<file path="src/rtl/ks_pkg.sv">
// Shared constants, state encoding and the LFSR step function used by
// ks_lfsr16 and by the top block's sample mapping.
package ks_pkg;

  localparam int          B        = 8;
  localparam logic [15:0] SEED_DEF = 16'hACE1;
  localparam logic [15:0] TAPS_DEF = 16'hB400;

  typedef enum logic {
    IDLE  = 1'b0,
    BURST = 1'b1
  } state_t;

  // Galois step: shift right, fold the ejected bit back through the taps
  function automatic logic [15:0] lfsr_step(input logic [15:0] cur,
                                            input logic [15:0] taps);
    logic [15:0] nxt;
    nxt = cur >> 1;
    if (cur[0]) nxt = nxt ^ taps;
    return nxt;
  endfunction

endpackage

</file>
<file path="src/rtl/ks_lfsr16.sv">
// 16-bit Galois LFSR noise source; advances one step when 'step' is high.
module ks_lfsr16
  import ks_pkg::*;
#(
  parameter logic [15:0] SEED = SEED_DEF,
  parameter logic [15:0] TAPS = TAPS_DEF
) (
  input  logic        CLK,
  input  logic        RST,
  input  logic        step,
  output logic [15:0] q
);

  logic [15:0] r_q;

  always_ff @(posedge CLK) begin
    if (RST)       r_q <= SEED;
    else if (step) r_q <= lfsr_step(r_q, TAPS);
  end

  assign q = r_q;

endmodule

</file>
<file path="src/rtl/ks_excitation_gen.sv">
// Karplus-Strong pluck source: on TRIG emits LEN attenuated noise samples
// on I at the SAMPLE_EN rate, then returns I to zero and pulses DONE.
module ks_excitation_gen
  import ks_pkg::*;
#(
  parameter int          B     = ks_pkg::B,
  parameter int          LEN_W = 8,
  parameter logic [15:0] SEED  = SEED_DEF,
  parameter logic [15:0] TAPS  = TAPS_DEF
) (
  input  logic                CLK,
  input  logic                RST,
  input  logic                TRIG,
  input  logic [LEN_W-1:0]    LEN,
  input  logic [2:0]          AMP_SHIFT,
  input  logic                SAMPLE_EN,
  output logic signed [B-1:0] I,
  output logic                BUSY,
  output logic                DONE
);

  typedef logic signed [B-1:0] samp_t;
  localparam samp_t S_MIN = samp_t'({1'b1, {(B-1){1'b0}}});
  localparam samp_t S_SYM = samp_t'({1'b1, {(B-2){1'b0}}, 1'b1});

  state_t           r_state, w_state_nxt;
  logic [LEN_W-1:0] r_cnt,   w_cnt_nxt;
  logic [LEN_W-1:0] r_len,   w_len_nxt;
  logic [2:0]       r_amp,   w_amp_nxt;
  samp_t            r_i,     w_i_nxt;
  logic             r_done,  w_done_nxt;
  logic             w_step;

  logic [15:0] w_lfsr_q;
  logic [15:0] w_lfsr_nxt;
  samp_t       w_raw;
  samp_t       w_sym;
  samp_t       w_scaled;

  ks_lfsr16 #(
    .SEED (SEED),
    .TAPS (TAPS)
  ) u_lfsr (
    .CLK  (CLK),
    .RST  (RST),
    .step (w_step),
    .q    (w_lfsr_q)
  );

  // The emitted sample comes from the value the LFSR is about to take
  assign w_lfsr_nxt = lfsr_step(w_lfsr_q, TAPS);
  assign w_raw      = samp_t'(w_lfsr_nxt);
  assign w_sym      = (w_raw == S_MIN) ? S_SYM : w_raw;
  assign w_scaled   = w_sym >>> r_amp;

  always_ff @(posedge CLK) begin
    if (RST) begin
      r_state <= IDLE;
      r_cnt   <= '0;
      r_len   <= '0;
      r_amp   <= '0;
      r_i     <= '0;
      r_done  <= 1'b0;
    end else begin
      r_state <= w_state_nxt;
      r_cnt   <= w_cnt_nxt;
      r_len   <= w_len_nxt;
      r_amp   <= w_amp_nxt;
      r_i     <= w_i_nxt;
      r_done  <= w_done_nxt;
    end
  end

  always_comb begin
    w_state_nxt = r_state;
    w_cnt_nxt   = r_cnt;
    w_len_nxt   = r_len;
    w_amp_nxt   = r_amp;
    w_i_nxt     = r_i;
    w_done_nxt  = 1'b0;
    w_step      = 1'b0;
    unique case (r_state)
      IDLE: begin
        w_i_nxt = '0;
        if (TRIG) begin
          w_len_nxt = LEN;
          w_amp_nxt = AMP_SHIFT;
          w_cnt_nxt = '0;
          if (LEN != '0) w_state_nxt = BURST;
          else           w_done_nxt  = 1'b1;
        end
      end
      BURST: begin
        if (TRIG) begin
          // Retrigger restarts the count but keeps the noise sequence running
          w_len_nxt = LEN;
          w_amp_nxt = AMP_SHIFT;
          w_cnt_nxt = '0;
          if (LEN == '0) begin
            w_state_nxt = IDLE;
            w_i_nxt     = '0;
            w_done_nxt  = 1'b1;
          end
        end else if (SAMPLE_EN) begin
          if (r_cnt < r_len) begin
            w_step    = 1'b1;
            w_i_nxt   = w_scaled;
            w_cnt_nxt = r_cnt + 1'b1;
          end else begin
            w_state_nxt = IDLE;
            w_i_nxt     = '0;
            w_done_nxt  = 1'b1;
          end
        end
      end
      default: w_state_nxt = IDLE;
    endcase
  end

  assign I    = r_i;
  assign BUSY = (r_state == BURST);
  assign DONE = r_done;

endmodule

</file>
<file path="config.mk">
export PLATFORM = asap7
export DESIGN_NAME = ks_excitation_gen
export DESIGN_NICKNAME = d
export VERILOG_FILES = /design/src/rtl/ks_pkg.sv /design/src/rtl/ks_lfsr16.sv /design/src/rtl/ks_excitation_gen.sv
export SDC_FILE = /design/constraint.sdc
export NUM_CORES = 1
export LEC_CHECK = 0
export BUFFER_PORTS_ARGS = -buffer_cell BUFx2_ASAP7_75t_R
export CAP_MARGIN = 20
export CORE_ASPECT_RATIO = 1.4
export CORE_MARGIN = 1.2
export CORE_UTILIZATION = 59
export CORNER = TC
export DETAILED_ROUTE_END_ITERATION = 7
export PLACE_DENSITY_LB_ADDON = 0.05
export SETUP_SLACK_MARGIN = 15.0
export SLEW_MARGIN = 5
export SYNTH_ARGS = -nofsm -noshare
export SYNTH_HDL_FRONTEND = slang
export SYNTH_SLANG_ARGS = --single-unit
</file>
<file path="constraint.sdc">
# times in ps, capacitances in fF
create_clock -name CLK -period 340 [get_ports CLK]
set_input_delay 34 -clock CLK [delete_from_list [all_inputs] [get_ports CLK]]
set_output_delay 34 -clock CLK [all_outputs]
set_load 1 [all_outputs]
</file>
==> results of run 1 <==
## worst reg2reg max path, stage delays in order (launching register included)
cell,delay [ps]
DFFHQNx1,72
INVx1,25
OA222x2,38
OA31x2,31
OA21x2,38
BUFx3,42
OR3x1,24
OA211x2,26
## logic make-up after synthesis
logic type,Yosys count
AND/OR/NAND/NOR,83
flip-flops,45
buffers and inverters,55
AO/OA/AOI/OAI,87
XOR/XNOR,5
## through the flow
| step | std cells | util |
|---|---|---|
| detailed placement | 353 | 0.659 |
| global placement | 353 | 0.659 |
| global route | 365 | 0.674 |
| CTS | 362 | 0.671 |
| floorplan | 275 | - |
| finish | 365 | 0.674 |
## layout by cell type, fill, tap and decap left out, drive strengths merged, types with 3 or more instances in the layout
cell	n
OR4	6
NAND2	27
OA211	27
AND3	7
AO21	8
OR2	4
OR3	16
OAI21	3
AO22	3
INV	38
DFFHQN	45
AOI21	4
OA21	21
AO31	3
AND4	4
AND2	6
NOR2	10
AO32	9
AOI211	3
BUF	41
OA31	3
XOR2	3
## power breakdown
group	total, uW	internal (uW)	switching [uW]
clock	74.8	24.5	50.4
sequential	171	163	8.19
combinational	52.0	26.5	25.5
## final timing paths
check               startpoint      endpoint  depth (start not counted)
setup / recovery      r_cnt[0]   u_lfsr.q[2]                          7
hold / removal          LEN[6]      r_len[6]                          2
setup reg to reg      r_cnt[0]   u_lfsr.q[2]                          7
hold reg to reg   u_lfsr.q[15]  u_lfsr.q[14]                          1
## flip-flops by register name (all words and copies together) (netlist names)
| signal | count |
|---|---|
| u_lfsr.q | 16 |
| I | 8 |
| r_amp | 3 |
| r_cnt | 8 |
| DONE | 1 |
| r_len | 8 |
| BUSY | 1 |
## layer usage
layer	up-vias	wire (um)	GRT usage
M7	-	0	0
M6	0	0	0
M5	0	22	0.0256
M4	19	37	0.0217
M3	88	342	0.171
M2	1311	200	0.146
M1	1016	-	-
## layout make-up
cell class                      count  area (um^2)  area share
Multi-Input combinational cell    175         19.0       0.489
Sequential cell                    45         13.1       0.337
Timing Repair Buffer               34         2.57      0.0659
Tap cell                           66         1.92      0.0494
Inverter                           37         1.68      0.0431
Clock buffer                        7        0.554      0.0142
Clock inverter                      1       0.0729     0.00187
==> flow_metrics.tcl, run 1 <==
set metrics [dict create \
    drv_slew 0 \
    synth_cells 275 \
    synthTopCellsByCount "DFFHQNx1 (45), INVx1 (34), OA211x2 (27)" \
    synth_warnings 1 \
    finalClockSkew_ps 6.61 \
    cts_num_sinks 45 \
    power_density_nw_per_um2 7640 \
    tns_ps 0 \
    grt_overflow 0 \
    finalHoldViolCount 0 \
    root_buffer "BUFx2" \
    port_buffers 24 \
    cts_buffer_depth 2 \
    fill_cells 333 \
    drc 0 \
    cts_tree "built" \
    grt_usage 0.0757 \
    htree_levels 2 \
    maxCapViolCount 0 \
    crit_fanout 18 \
    hpwlAfterDp_um 452 \
    synth-xor-area-share 0.0225 \
    whs_ps 3.18 \
    cts_buffers 5 \
    start_util 0.618 \
    synthAdderAreaFrac 0 \
    period_needed_ps 306 \
    post-cts-setup-buffer-count 0 \
    vias 2434 \
    io_pins 25 \
    drive_gt1_frac 0.398 \
    first_iter_violations 62 \
    die_w_um 8.97 \
    yosysSeqAreaShare 0.368 \
    post_cts_resized 0 \
    arrival_ps 349 \
    yosys.area_share.simple 0.214 \
    syn_avg_cell_area_um2 0.130 \
    place_congestion 0.518 \
    hold_class "input pin to register" \
    dieHeight_um 11.6 \
    crit_family "compound AO/OA/AOI/OAI gates" \
    grt_pass1_wl_mm 1.03 \
    rsz0062_at_grt "no" \
    core_um2 57.7 \
    syn_nets 290 \
    post-route-period-util 0.899 \
    worstPathRequired_ps 384 \
    p_leak_uw 0.0334 \
    dr.pass1.iters 4 \
    vias_per_cell 6.67 \
    drt_wl_total_um 603 \
    wl_per_cell_um 1.65 \
    finalPower_uw 298 \
    cts_hold_buf 1 \
    die-area_um2 104 \
    area_growth_pct 9.20 \
    grt_pass1_vias 2345 \
    synth_most_common_cell "DFFHQNx1" \
    ant_nets 0 \
    crit_path_cell_trace "INVx1 > OA222x2 > OA31x2 > OA21x2 > BUFx3 > OR3x1 > OA211x2" \
    synth_area_um2 35.7 \
    critical-path-max-stage-delay_ps 72 \
    synth_comb_area_leader "compound AO/OA/AOI/OAI gates" \
    async_flop_share 0 \
    worstMarginPinSlew_ps 115 \
    ys_ff_latch 45 \
    num_antenna_cells 0 \
    nets 313 \
    clock_latency_ps 56 \
    ys_top_cells_by_area "DFFHQNx1 (37%), OA211x2 (8.8%), NAND2x1 (6.4%)" \
    worst-path-buf-inv 2 \
    critPathKind "register to register" \
    critPathSlowestCell "DFFHQNx1" \
    cp-end-kind "register" \
    pre_cts_ws_ps 38.9 \
    row_count 33 \
    stdcell_area_um2 38.9 \
    ir_drop_mv 2.10 \
    synth_compound_area_frac 0.297 \
    synth_top_cell_area_share 0.368 \
    r2r_setup_slack_ps 34 \
    status "finished, final reports clean" \
    ys_types 36 \
    setup_viol 0 \
    max_freq_mhz 3270 \
    start_kind "register" \
    synth_top_cell_by_area "DFFHQNx1" \
    clk_pin_slew_ps 42 \
    dpl_cell_area_um2 38.0 \
    synth_ff_type "DFFHQNx1" \
    setup_ws_ps 34.3 \
    slew_headroom 0.639 \
    grt_max_degree 36 \
]
(Power assumes the default switching activity.)
==> inputs of run 2 (changes only) <==
--- a/config.mk
+++ b/config.mk
@@ -5,7 +5,7 @@
 export SDC_FILE = /design/constraint.sdc
 export NUM_CORES = 1
 export LEC_CHECK = 0
-export BUFFER_PORTS_ARGS = -buffer_cell BUFx2_ASAP7_75t_R
+export BUFFER_PORTS_ARGS = -buffer_cell BUFx4_ASAP7_75t_R
 export CAP_MARGIN = 20
 export CORE_ASPECT_RATIO = 1.4
 export CORE_MARGIN = 1.2
==> run 2 against run 1 <==
  * Non-clock buffer count decreased by 2
  * Combinational power is 4.6% higher
  * Clock-buffer cell count increased by 1
  * Worst hold slack improved by 5.0 ps
  * First-iteration DRC count fell by 44%
  * Core utilization up 1.4 points
  * Critical path depth stayed put
  * Routed wire length grew 1.0%
  * Fmax rose by 1.0%
  * Global-route usage grew 0.099 points
  * Critical path type unchanged
  * Highest routed layer unchanged
==> flow_metrics.tcl, run 2 (same netlist as run 1, synthesis figures left out) <==
set metrics [dict create \
    status "finished, final reports clean" \
    dieHeight_um 11.6 \
    post_cts_resized 0 \
    post-route-period-util 0.890 \
    tns_ps 0 \
    reg2reg_depth 7 \
    hold_class "input pin to register" \
    start_util 0.618 \
    drive_gt1_frac 0.394 \
    die-area_um2 104 \
    ant_nets 0 \
    drc 0 \
    worstMarginPinSlew_ps 115 \
    largest_reg_flops 16 \
    first_iter_violations 35 \
    max_freq_mhz 3300 \
    row_count 33 \
    slew_headroom 0.642 \
    drt_wl_total_um 609 \
    r2r_setup_slack_ps 37 \
    dr.pass1.iters 3 \
    crit_path_end "r_cnt[4]" \
    io_pins 25 \
    drv_slew 0 \
    layout_common_cells "DFFHQNx1 (45), INVx1 (34), OA211x2 (27)" \
    setup_viol 0 \
    clk_pin_slew_ps 40 \
    finalClockSkew_ps 4.90 \
    start_kind "register" \
    root_buffer "BUFx2" \
    grt_pass1_wl_mm 1.05 \
    pwr-share-clk 0.282 \
    nets 311 \
    area_growth_pct 11.4 \
    swShare 0.269 \
    cts_buffer_depth 2 \
    port_buffers 24 \
    post-cts-setup-buffer-count 0 \
    cts_num_sinks 45 \
    maxCapViolCount 0 \
    combPwrFrac 0.173 \
    ir_drop_mv 1.68 \
    cp-end-kind "register" \
    worstPathRequired_ps 386 \
    reg2reg_from "r_cnt[0]" \
    die_w_um 8.97 \
    internal-power_uw 229 \
    hpwlAfterDp_um 458 \
    dpl_cell_area_um2 38.9 \
    core_um2 57.7 \
    layout_commonest_cell "DFFHQNx1" \
    crit_start "r_cnt[0]" \
    vias_per_cell 6.85 \
    period_needed_ps 303 \
    place_congestion 0.497 \
    power_density_nw_per_um2 7890 \
    grt_usage 0.0767 \
    rsz0062_at_grt "no" \
    clock_latency_ps 56 \
    wl_per_cell_um 1.68 \
    p_switching_uw 84.3 \
    finalHoldViolCount 0 \
    fin_util 0.688 \
    vias 2486 \
    cts_hold_buf 1 \
    grt_pass1_vias 2464 \
    grt_max_degree 25 \
    pwr-share-seq 0.544 \
    r2r_end "r_cnt[4]" \
    crit_fanout 13 \
    whs_ps 8.14 \
    cts_tree "built" \
    grt_overflow 0 \
    num_antenna_cells 0 \
    htree_levels 2 \
    p_leak_uw 0.0354 \
    stdcell_area_um2 39.7 \
    cts_buffers 5 \
    critPathKind "register to register" \
    arrival_ps 348 \
]
## run 2: cell types whose count changed in the layout (fill, tap and decap cells not counted), sizes merged
| cell | change |
|---|---|
| BUF | -1 |
| INV | -1 |
## run 2: metrics by stage
step                setup slack, ps  power, uW  instances
floorplan                      56.3        224        275
global placement               46.5        232        354
detailed placement             39.7        232        354
CTS                            38.9        315        363
global route                   29.7        321        363
finish                         37.4        314        363
## run 2: worst min path at each step
| stage | startpoint | cells past startpoint | to | slack (ps) |
|---|---|---|---|---|
| 2_1_floorplan | SAMPLE_EN | 2 | BUSY | 51 |
| 3_3_place_gp | u_lfsr.q[15] | 1 | u_lfsr.q[14] | 58 |
| 3_5_place_dp | u_lfsr.q[15] | 1 | u_lfsr.q[14] | 59 |
| 4_1_cts | RST | 3 | u_lfsr.q[14] | 8 |
| 5_1_grt | RST | 3 | u_lfsr.q[14] | 6 |
| 6_report | RST | 3 | u_lfsr.q[14] | 8 |
## run 2: power by group through the flow
stage | sequential [uW] | combinational (uW) | clock [uW]
after detailed placement | 178 | 54.1 | 0
after floorplan | 174 | 49.2 | 0
final | 171 | 54.4 | 88.5
after global placement | 178 | 53.8 | 0
after CTS | 171 | 54.4 | 89.4
after global routing | 171 | 57.3 | 92.5
## run 2: layout make-up
cell class | instances | area [um^2]
Clock buffer | 8 | 0.802
Sequential cell | 45 | 13.1
Inverter | 37 | 1.68
Fill cell | 335 | 18.0
Tap cell | 66 | 1.92
Timing Repair Buffer | 32 | 3.19
Multi-Input combinational cell | 175 | 19.0
## run 2: per-layer routing
metal / vias to the layer above / track usage / share of wire / routed length, um
M1: 1012 / - / - / -
M5: 0 / 0.0260 / 0.033 / 20
M7: - / 0 / 0 / 0
M6: 0 / 0 / 0 / 0
M4: 20 / 0.0217 / 0.053 / 32
M2: 1375 / 0.146 / 0.35 / 211
M3: 79 / 0.174 / 0.57 / 345
## run 2: worst max-delay path, cell delays in order, from the launching register on
cell and delay (ps):
DFFHQNx1 73, INVx1 25, OA222x2 38, OA31x2 31
OA21x2 35, BUFx3 35, OA31x2 34, OA21x2 20
